===== src/rtl/sum4.sv =====
// sum4: 4-bit ripple adder used as the multiplier's single arithmetic unit.
// Ports:
//   A, B  - 4-bit addends
//   c_in  - carry in
//   S     - 4-bit sum
//   C_out - carry out
module sum4 (
  input  logic [3:0] A,
  input  logic [3:0] B,
  input  logic       c_in,
  output logic [3:0] S,
  output logic       C_out
);

  assign {C_out, S} = {1'b0, A} + {1'b0, B} + {4'b0000, c_in};

endmodule


===== src/rtl/mul4_seq.sv =====
// mul4_seq: sequential 4x4 -> 8 unsigned shift-and-add multiplier.
// One partial product is accumulated per clock over four RUN cycles, then the
// result is published in P with a one-cycle done pulse.
// Ports:
//   clk   - rising-edge clock
//   reset - synchronous active-high reset
//   start - begin a multiplication (honoured only when idle)
//   A, B  - unsigned multiplicand / multiplier, captured on the accepting edge
//   P     - product register, holds the last completed result
//   busy  - high while the multiplication is iterating
//   done  - one-cycle pulse when P has just been updated
module mul4_seq (
  input  logic       clk,
  input  logic       reset,
  input  logic       start,
  input  logic [3:0] A,
  input  logic [3:0] B,
  output logic [7:0] P,
  output logic       busy,
  output logic       done
);

  typedef enum logic [1:0] {StIdle, StRun, StDone} state_e;

  state_e     state_q, state_d;
  logic [3:0] m_q, m_d;
  logic [3:0] acc_q, acc_d;
  logic [3:0] q_q, q_d;
  logic [2:0] cnt_q, cnt_d;
  logic [7:0] p_q, p_d;

  logic [3:0] addend;
  logic [3:0] sum;
  logic       carry;

  // Adding zero when the multiplier LSB is clear keeps ACC unchanged with C=0,
  // so the same shift path serves both cases.
  assign addend = q_q[0] ? m_q : 4'd0;

  sum4 u_adder (
    .A     (acc_q),
    .B     (addend),
    .c_in  (1'b0),
    .S     (sum),
    .C_out (carry)
  );

  always_comb begin
    state_d = state_q;
    m_d     = m_q;
    acc_d   = acc_q;
    q_d     = q_q;
    cnt_d   = cnt_q;
    p_d     = p_q;
    unique case (state_q)
      StIdle: begin
        if (start) begin
          m_d     = A;
          q_d     = B;
          acc_d   = 4'd0;
          cnt_d   = 3'd0;
          state_d = StRun;
        end
      end
      StRun: begin
        // {ACC,Q} <= {C, ACC', Q[3:1]}: consumed multiplier bit drops off Q.
        acc_d = {carry, sum[3:1]};
        q_d   = {sum[0], q_q[3:1]};
        cnt_d = cnt_q + 3'd1;
        if (cnt_q == 3'd3) begin
          p_d     = {carry, sum, q_q[3:1]};
          state_d = StDone;
        end
      end
      StDone: begin
        state_d = StIdle;
      end
      default: begin
        state_d = StIdle;
      end
    endcase
  end

  always_ff @(posedge clk) begin
    if (reset) begin
      state_q <= StIdle;
      m_q     <= 4'd0;
      acc_q   <= 4'd0;
      q_q     <= 4'd0;
      cnt_q   <= 3'd0;
      p_q     <= 8'd0;
    end else begin
      state_q <= state_d;
      m_q     <= m_d;
      acc_q   <= acc_d;
      q_q     <= q_d;
      cnt_q   <= cnt_d;
      p_q     <= p_d;
    end
  end

  assign P    = p_q;
  assign busy = (state_q == StRun);
  assign done = (state_q == StDone);

endmodule


===== config.mk =====
export PLATFORM = asap7
export DESIGN_NAME = mul4_seq
export DESIGN_NICKNAME = d
export VERILOG_FILES = /design/src/rtl/sum4.sv /design/src/rtl/mul4_seq.sv
export SDC_FILE = /design/constraint.sdc
export NUM_CORES = 1
export LEC_CHECK = 0
export BUFFER_PORTS_ARGS = -buffer_cell BUFx4_ASAP7_75t_R
export CORE_MARGIN = 1
export CORE_UTILIZATION = 40
export CORNER = BC
export DETAILED_ROUTE_END_ITERATION = 16
export PLACE_DENSITY = 0.66
export SLEW_MARGIN = 10
export SYNTH_ARGS = -nofsm -noshare
export SYNTH_HDL_FRONTEND = slang
export SYNTH_SLANG_ARGS = --single-unit

===== constraint.sdc =====
# times in ps, capacitances in fF
create_clock -name clk -period 210 [get_ports clk]
set_input_delay 10.5 -clock clk [delete_from_list [all_inputs] [get_ports clk]]
set_output_delay 10.5 -clock clk [all_outputs]
set_load 2 [all_outputs]

==> flow_summary.yaml, run 1 <==
power_and_ir_drop:
  ir_worst_vdd_mv: 4.78
  power_density_nw_per_um2: 16800
  power.leakage_uw: 0.0156
global_route:
  grtUsageTotal_pct: 5.85
  first_global_vias: 1323
  grt_max_degree: 16
  grt_overflow_total: 0
  grt_pass1_wl_um: 587
clock_network:
  ctsResizeCount: 0
  cts_sinks: 25
  cts_tree: "built"
  htree_levels: 1
  cts_hold_buf: 7
  cts-root-buf: "BUFx2"
  postCtsSetupBuffers: 0
  cts_max_path_buffers: 2
  cts.clk_slew.worst_paths_ps: 35
  cts_buffers: 3
  insertion_delay_ps: 39
timing:
  setup_viol: 0
  slew_headroom_pct: 81.2
  fmaxAchievable_mhz: 5020
  drv_slew: 0
  worst_slack_ps: 10.7
  worstMarginPinSlew_ps: 60.0
  hold_violations: 0
  fin_skew_ps: 4.53
  holdWs_ps: 5.41
  fin_crit_sh_pct: 94.9
  rsz0062_at_grt: "false"
  period_needed_ps: 199
logic_synthesis:
  syn_avg_cell_area_um2: 0.131
  yosysWarnings: 1
  syn_area_um2: 19.0
  synthCells: 145
  syn_nets: 157
  synthFlopType: "DFFHQNx1"
  synth-seq-area-share_pct: 38.4
  synthArstFlopShare_pct: 0
  ys_ff_latch: 25
  yosysUniqueCellTypes: 31
placement:
  gp_congestion: 0.485
  pre_cts_ws_ps: 7.97
  dpl.hpwl_um: 263
  port_buffers: 20
  place_area_um2: 22.4
finish:
  diodes: 0
  areaGrowthSynthToFinish_pct: 24.0
  drive_gt1_share_pct: 48.0
  multiInputGateArea_um2: 10.0
  num-fill-cells: 238
  nets: 188
  register_area_um2: 7.29
  fin_util_pct: 50.9
  design_area_um2: 23.6
worst_hold_path:
  holdPathStages: 4
  hold_class: "in2reg"
routing:
  drc_errors: 0
  wl_um: 350
  drt_first_pass_iters: 3
  drt-vias-per-instance: 6.04
  dr_total_vias: 1359
  ant_nets: 0
  drt_iter0_drc: 39
  post_drt_wl_per_cell_um: 1.56
floorplanning:
  start_util_pct: 41.0
  die_w_um: 8.89
  dieArea_um2: 79.0
  rows: 25
  die_h_um: 8.89
  core_um2: 46.3
  ioPinCount: 21
worst_setup_path:
  cp_max_fo: 4
  startpoint_type: "flip-flop"
  worstPathRequired_ps: 238
  r2r_cells: 7
  worst_setup_path_end_kind: "flip-flop"
  critPathKind: "reg2reg"
  arrival_ps: 227
outcome:
  status: "finished, final reports clean"
flow_run:
  drv_cap: 0
## synth_stat cells, types with 2 or more instances
| library cell | number | area (um2) |
|---|---|---|
| XNOR2x2 | 3 | 0.481 |
| NOR2x1 | 3 | 0.262 |
| AO32x1 | 2 | 0.233 |
| OAI21x1 | 4 | 0.467 |
| AND4x1 | 3 | 0.306 |
| AND2x4 | 2 | 0.292 |
| AND2x2 | 4 | 0.350 |
| OR2x2 | 6 | 0.525 |
| OA21x2 | 9 | 0.919 |
| OR3x1 | 9 | 0.787 |
| NAND2x1 | 13 | 1.14 |
| INVx1 | 17 | 0.744 |
| OA211x2 | 16 | 1.87 |
| DFFHQNx1 | 25 | 7.29 |
| AOI211x1 | 4 | 0.700 |
| AND3x1 | 3 | 0.262 |
| BUFx2 | 5 | 0.365 |
| AO21x1 | 4 | 0.350 |
## per-stage QoR
| stage | TNS (ps) | total power (uW) | cells |
|---|---|---|---|
| floorplan | -2.06 | 242 | 145 |
| global placement | 0 | 254 | 214 |
| detailed placement | 0 | 255 | 214 |
| CTS | 0 | 396 | 225 |
| global route | 0 | 404 | 225 |
| finish | 0 | 395 | 225 |
## worst max-delay path, stage by stage, from the launching register on
cell      delay, ps
DFFHQNx1         49
OR3x2            31
FAx1             23
INVx1            15
OA21x2           20
OA21x2           18
OA211x2          23
AOI211x1         11
## registers in the layout, summed over array words and instances, names as in the netlist
name and count:
m_q 4, acc_q 4, cnt_q 3, P 8, q_q 4, state_q 2
## per-layer routing
layer  track usage, %  up-vias  wire length (um)
M1                  -      554                 -
M2               13.0      729               144
M3               11.6       59               169
M4               1.69       17                23
M5               2.16        0                13
M6                  0        0                 0
M7                  0        -                 0
## final timing paths
path | startpoint | endpoint | slack, ps
worst max-delay path | q_q[0]$_SDFFE_PP0P_ | P[7]$_SDFFE_PP0P_ | 11
worst min-delay path | B[2] | q_q[2]$_SDFFE_PP0P_ | 5
worst max register to register | q_q[0]$_SDFFE_PP0P_ | P[7]$_SDFFE_PP0P_ | 11
worst min register to register | P[7]$_SDFFE_PP0P_ | P[7]$_SDFFE_PP0P_ | 43
## final cells by class
| cell class | instances | share of cell area, % |
|---|---|---|
| clock buffer | 4 | 2.78 |
| inverter | 19 | 4.02 |
| multi-input combinational | 93 | 42.6 |
| sequential | 25 | 30.9 |
| tap | 50 | 6.19 |
| timing repair buffer | 34 | 13.4 |
## cells in the final DEF, fill, tap and decap left out, drive strengths merged
cell,n
AO32,2
OAI21,4
BUF,38
XNOR2,3
MAJ,1
OA211,16
NOR2,3
FA,1
AND4,3
OR4,1
NAND2,14
AO21,4
AO221,1
DFFHQN,25
OR2,6
INV,19
OA21,9
OR3,10
AOI211,4
XOR2,1
AND3,3
AOI21,1
AND2,6
## kinds of logic after synthesis
| group | Yosys count | synth area share (%) |
|---|---|---|
| flip-flops | 25 | 38.4 |
| XOR/XNOR | 4 | 3.38 |
| AO/OA/AOI/OAI | 41 | 25.2 |
| buffers and inverters | 27 | 8.75 |
| AND/OR/NAND/NOR | 46 | 22.5 |
| adder cells (fa/ha/maj) | 2 | 1.77 |
## report_power, final
part | switching (uW) | internal (uW)
Sequential | 7.27 | 187
Combinational | 27.1 | 30.2
Clock | 60.5 | 83.2
Total | 94.8 | 300
Note: power is estimated with default switching activity, not from simulation.
==> inputs of run 2 (changes only) <==
--- a/config.mk
+++ b/config.mk
@@ -11,6 +11,7 @@
 export CORNER = BC
 export DETAILED_ROUTE_END_ITERATION = 16
 export PLACE_DENSITY = 0.66
+export REMOVE_ABC_BUFFERS = 1
 export SLEW_MARGIN = 10
 export SYNTH_ARGS = -nofsm -noshare
 export SYNTH_HDL_FRONTEND = slang
==> run 2 against run 1 <==
Effect of this change:
- via count rose by 0.22%
- sequential power about the same
- critical path depth did not move
- maximum frequency shrank 2.6%
- utilization is 0.98 points lower
- combinational power fell by 0.9%
- clock-buffer cell count unchanged
- clock power shrank 44%
- setup slack worse by 5.2 ps
==> flow_summary.yaml, run 2 (synthesized netlist as in run 1, its figures left out) <==
outcome:
  status: "finished, final reports clean"
worst_hold_path:
  holdPathStages: 4
  min_from: "B[1]"
  hold_class: "in2reg"
timing:
  worst_slack_ps: 5.44
  worstMarginPinSlew_ps: 83.0
  fmaxAchievable_mhz: 4890
  setup_viol: 0
  drv_slew: 0
  rsz0062_at_grt: "false"
  fin_skew_ps: 3.20
  fin_crit_sh_pct: 97.4
  period_needed_ps: 205
  holdWs_ps: 7.67
  hold_violations: 0
  slew_headroom_pct: 74.1
clock_network:
  cts_sinks: 25
  cts.clk_slew.worst_paths_ps: 31
  postCtsSetupBuffers: 0
  insertion_delay_ps: 37
  cts_max_path_buffers: 2
  cts-root-buf: "BUFx2"
  cts_tree: "built"
  ctsResizeCount: 0
  cts_buffers: 3
  htree_levels: 1
  cts_hold_buf: 7
placement:
  gp_congestion: 0.490
  pre_cts_ws_ps: 4.77
  port_buffers: 20
  dpl.hpwl_um: 257
global_route:
  grt_pass1_wl_um: 591
  grtUsagem3_pct: 12.0
  grtUsageTotal_pct: 5.88
  first_global_vias: 1335
  busiest_layer: "M2"
  grt_max_degree: 19
  grt_use_m2_pct: 12.9
  grt_overflow_total: 0
  grtUsagem4_pct: 1.59
floorplanning:
  die_w_um: 8.89
  die_h_um: 8.89
  rows: 25
  dieArea_um2: 79.0
  core_um2: 46.3
  start_util_pct: 41.0
  ioPinCount: 21
worst_setup_path:
  cp_top_family: "compound AO/OA/AOI/OAI gates"
  critPathSlowestCell: "DFFHQNx1"
  worst_setup_path_end_kind: "flip-flop"
  path_cells: "OR3x2 -> FAx1 -> INVx1 -> OA21x2 -> OA21x2 -> OA211x2 -> AOI211x1"
  startpoint_type: "flip-flop"
  crit_start: "q_q[0]$_SDFFE_PP0P_"
  worstPathRequired_ps: 236
  crit_cells: 7
  arrival_ps: 231
  cp_max_fo: 4
  max_stage_delay_ps: 48
  crit_top_cell: "OA21x2"
  crit_buf_inv: 1
  r2r_cells: 7
  r2r_start: "q_q[0]$_SDFFE_PP0P_"
  critPathKind: "reg2reg"
finish:
  fin_util_pct: 49.9
  nets: 187
  final_cell_mix: "DFFHQNx1 (25), BUFx4 (20), INVx1 (17)"
  num-fill-cells: 240
  drive_gt1_share_pct: 47.7
  register_area_um2: 7.29
  multiInputGateArea_um2: 10.0
  final_common_cell: "DFFHQNx1"
  areaGrowthSynthToFinish_pct: 21.6
  diodes: 0
  largest_reg_flops: 8
routing:
  wl_m4_um: 27
  drc_errors: 0
  drt-vias-per-instance: 6.08
  post_drt_wl_per_cell_um: 1.56
  wl_um: 349
  dr_total_vias: 1362
  drt_iter0_drc: 52
  drt_first_pass_iters: 3
  wl_m3_um: 172
  ant_nets: 0
  wl_m2_um: 141
power_and_ir_drop:
  total_power_uw: 331
  ir_worst_vdd_mv: 3.13
  power.leakage_uw: 0.0152
  power_density_nw_per_um2: 14300
flow_run:
  drv_cap: 0
## run 2: worst paths after layout
| check | end | slack, ps |
|---|---|---|
| worst min register to register | P[7]$_SDFFE_PP0P_ | 42 |
| worst max register to register | P[7]$_SDFFE_PP0P_ | 5 |
| worst min-delay path | q_q[1]$_SDFFE_PP0P_ | 8 |
| worst max-delay path | P[7]$_SDFFE_PP0P_ | 5 |
## run 2: metal layers
layer / vias to the layer above / share of wire (%)
M1: 552 / -
M7: - / 0
M4: 11 / 7.7
M6: 0 / 0
M5: 0 / 2.3
M2: 740 / 40
M3: 59 / 49
## run 2: area by class of cell
| class | instances | area share, % |
|---|---|---|
| multi-input combinational | 93 | 43.5 |
| sequential | 25 | 31.5 |
| timing repair buffer | 33 | 13.3 |
| tap | 50 | 6.31 |
| inverter | 19 | 4.10 |
| clock buffer | 4 | 1.26 |
## run 2: per-stage QoR
step                      area, um2  setup TNS (ps)  std cells
after CTS                      23.1               0        224
after global routing           23.1               0        224
after detailed placement       22.3               0        213
final                          23.1               0        224
after global placement         22.3               0        213
after floorplan                18.3           -37.0        137
## run 2: worst register-to-register path, stage delays in order, from the launching register on
cell,delay [ps]
DFFHQNx1,48
OR3x2,32
FAx1,24
INVx1,17
OA21x2,21
OA21x2,18
OA211x2,23
AOI211x1,10
## run 2: where the power goes
group | internal [uW] | total [uW] | leakage, uW | switching (uW)
combinational | 29.7 | 56.8 | 0.0109 | 27.1
sequential | 186 | 193 | 0.00408 | 6.97
clock | 25.7 | 81.0 | 0.000174 | 55.4
total | 242 | 331 | 0.0152 | 89.4
==> inputs of run 3 (changes only) <==
--- a/config.mk
+++ b/config.mk
@@ -10,7 +10,7 @@
 export CORE_UTILIZATION = 40
 export CORNER = BC
 export DETAILED_ROUTE_END_ITERATION = 16
-export PLACE_DENSITY = 0.66
+export PLACE_DENSITY_LB_ADDON = 0.12
 export REMOVE_ABC_BUFFERS = 1
 export SLEW_MARGIN = 10
 export SYNTH_ARGS = -nofsm -noshare
==> run 3 against run 2 <==
Effect of this change:
- routed wire length increased by 0.86%
- clock power grew 36%
- global-route usage is essentially flat
- flip-flop and latch count did not move
- setup slack better by 6.3 ps
- via count up 0.81%
- hold slack got worse by 1.6 ps
- sequential power is essentially flat
- critical path depth stayed put
- design area up 0.69%
- clock skew is 0.86 ps higher
- register-to-register slack improved by 6 ps
- largest power group unchanged
==> flow_summary.yaml, run 3 (synthesized netlist as in run 1, its figures left out) <==
worst_hold_path:
  holdPathStages: 4
  hold_class: "in2reg"
  hold_end: "q_q[2]$_SDFFE_PP0P_"
  min_from: "B[2]"
power_and_ir_drop:
  ir_worst_vdd_mv: 3.02
  total_power_uw: 361
  power.leakage_uw: 0.0153
  power_density_nw_per_um2: 15500
finish:
  nets: 187
  areaGrowthSynthToFinish_pct: 22.5
  final_cell_mix: "DFFHQNx1 (25), BUFx4 (20), INVx1 (17)"
  largest_reg_flops: 8
  diodes: 0
  drive_gt1_share_pct: 47.7
  design_area_um2: 23.3
  final_common_cell: "DFFHQNx1"
clock_network:
  cts_buffers: 3
  insertion_delay_ps: 38
  postCtsSetupBuffers: 0
  cts_tree: "built"
  ctsResizeCount: 0
  cts-root-buf: "BUFx2"
  cts.clk_slew.worst_paths_ps: 34
  cts_max_path_buffers: 2
  cts_sinks: 25
  htree_levels: 1
outcome:
  status: "finished, final reports clean"
timing:
  fmaxAchievable_mhz: 5040
  slew_headroom_pct: 73.1
  rsz0062_at_grt: "false"
  worstMarginPinSlew_ps: 86.0
  fin_skew_ps: 4.05
  fin_crit_sh_pct: 94.4
  period_needed_ps: 198
  hold_violations: 0
  setup_viol: 0
  drv_slew: 0
global_route:
  grt_max_degree: 19
  grtUsageTotal_pct: 5.89
  grt_overflow_total: 0
  first_global_vias: 1339
  grt_pass1_wl_um: 583
routing:
  ant_nets: 0
  dr_total_vias: 1373
  wl_um: 352
  drc_errors: 0
  drt-vias-per-instance: 6.13
  drt_first_pass_iters: 3
  drt_iter0_drc: 35
  post_drt_wl_per_cell_um: 1.57
worst_setup_path:
  critPathKind: "reg2reg"
  r2r_start: "m_q[0]$_SDFFE_PP0P_"
  worstPathRequired_ps: 236
  arrival_ps: 225
  cp_max_fo: 3
  r2r_cells: 7
  worst_setup_path_end_kind: "flip-flop"
  r2r_end: "P[7]$_SDFFE_PP0P_"
  startpoint_type: "flip-flop"
  crit_start: "m_q[0]$_SDFFE_PP0P_"
  reg2reg_slack_ps: 12
placement:
  gp_congestion: 0.504
  place_area_um2: 22.3
  dpl.hpwl_um: 256
  port_buffers: 20
floorplanning:
  start_util_pct: 41.0
  die_h_um: 8.89
  ioPinCount: 21
  rows: 25
  dieArea_um2: 79.0
  die_w_um: 8.89
  core_um2: 46.3
flow_run:
  drv_cap: 0
run 3: cell count changes in the layout (fill, tap and decap cells not counted):
cell / before / now
BUFx12: 0 / 1
BUFx2: 11 / 10
run 3: what timing repair did:
action,in CTS,in global routing
endpoints found under the setup margin,0,0
hold buffers,7,0
endpoints found under the hold margin,11,0
run 3: cell type report:
| cell class | instances | area [um2] |
|---|---|---|
| Fill cell | 234 | 23.0 |
| Timing Repair Buffer | 33 | 3.08 |
| Clock buffer | 4 | 0.452 |
| Multi-Input combinational cell | 93 | 10.0 |
| Sequential cell | 25 | 7.29 |
| Inverter | 19 | 0.948 |
| Tap cell | 50 | 1.46 |
run 3: where the power goes:
part	internal [uW]	switching [uW]	leakage, uW
sequential	186	6.57	0.00408
clock	52.1	58.2	0.000359
combinational	29.8	27.6	0.0109
run 3: how the worst max path moves through the flow:
stage	end	slack, ps	depth (start not counted)
global placement	P[5]$_SDFFE_PP0P_	15	6
CTS	P[7]$_SDFFE_PP0P_	13	7
detailed placement	P[5]$_SDFFE_PP0P_	12	6
finish	P[7]$_SDFFE_PP0P_	12	7
floorplan	P[5]$_SDFFE_PP0P_	-17	6
global route	P[7]$_SDFFE_PP0P_	8	7
run 3: metal layers:
metal	vias to the layer above	GRT usage, %	wire length (um)
M1	552	-	-
M2	765	12.4	147
M3	43	12.4	175
M4	13	1.69	19
M5	0	1.99	10
M6	0	0	0
M7	-	0	0
run 3: worst max-delay path: stages, from the launching register on:
cell	delay, ps
DFFHQNx1	43
OR3x2	31
FAx1	24
INVx1	16
OA21x2	21
OA21x2	18
OA211x2	23
AOI211x1	10
run 3: per-stage QoR:
step	worst slack, ps	cells	hold slack, ps	setup TNS [ps]	utilization [%]
6_report	11.7	224	6.12	0	50.3
3_3_place_gp	14.5	213	30.2	0	48.2
2_1_floorplan	-16.9	137	5.23	-37.0	-
4_1_cts	12.8	224	6.37	0	50.3
5_1_grt	8.24	224	5.49	0	50.3
3_5_place_dp	12.1	213	29.6	0	48.2
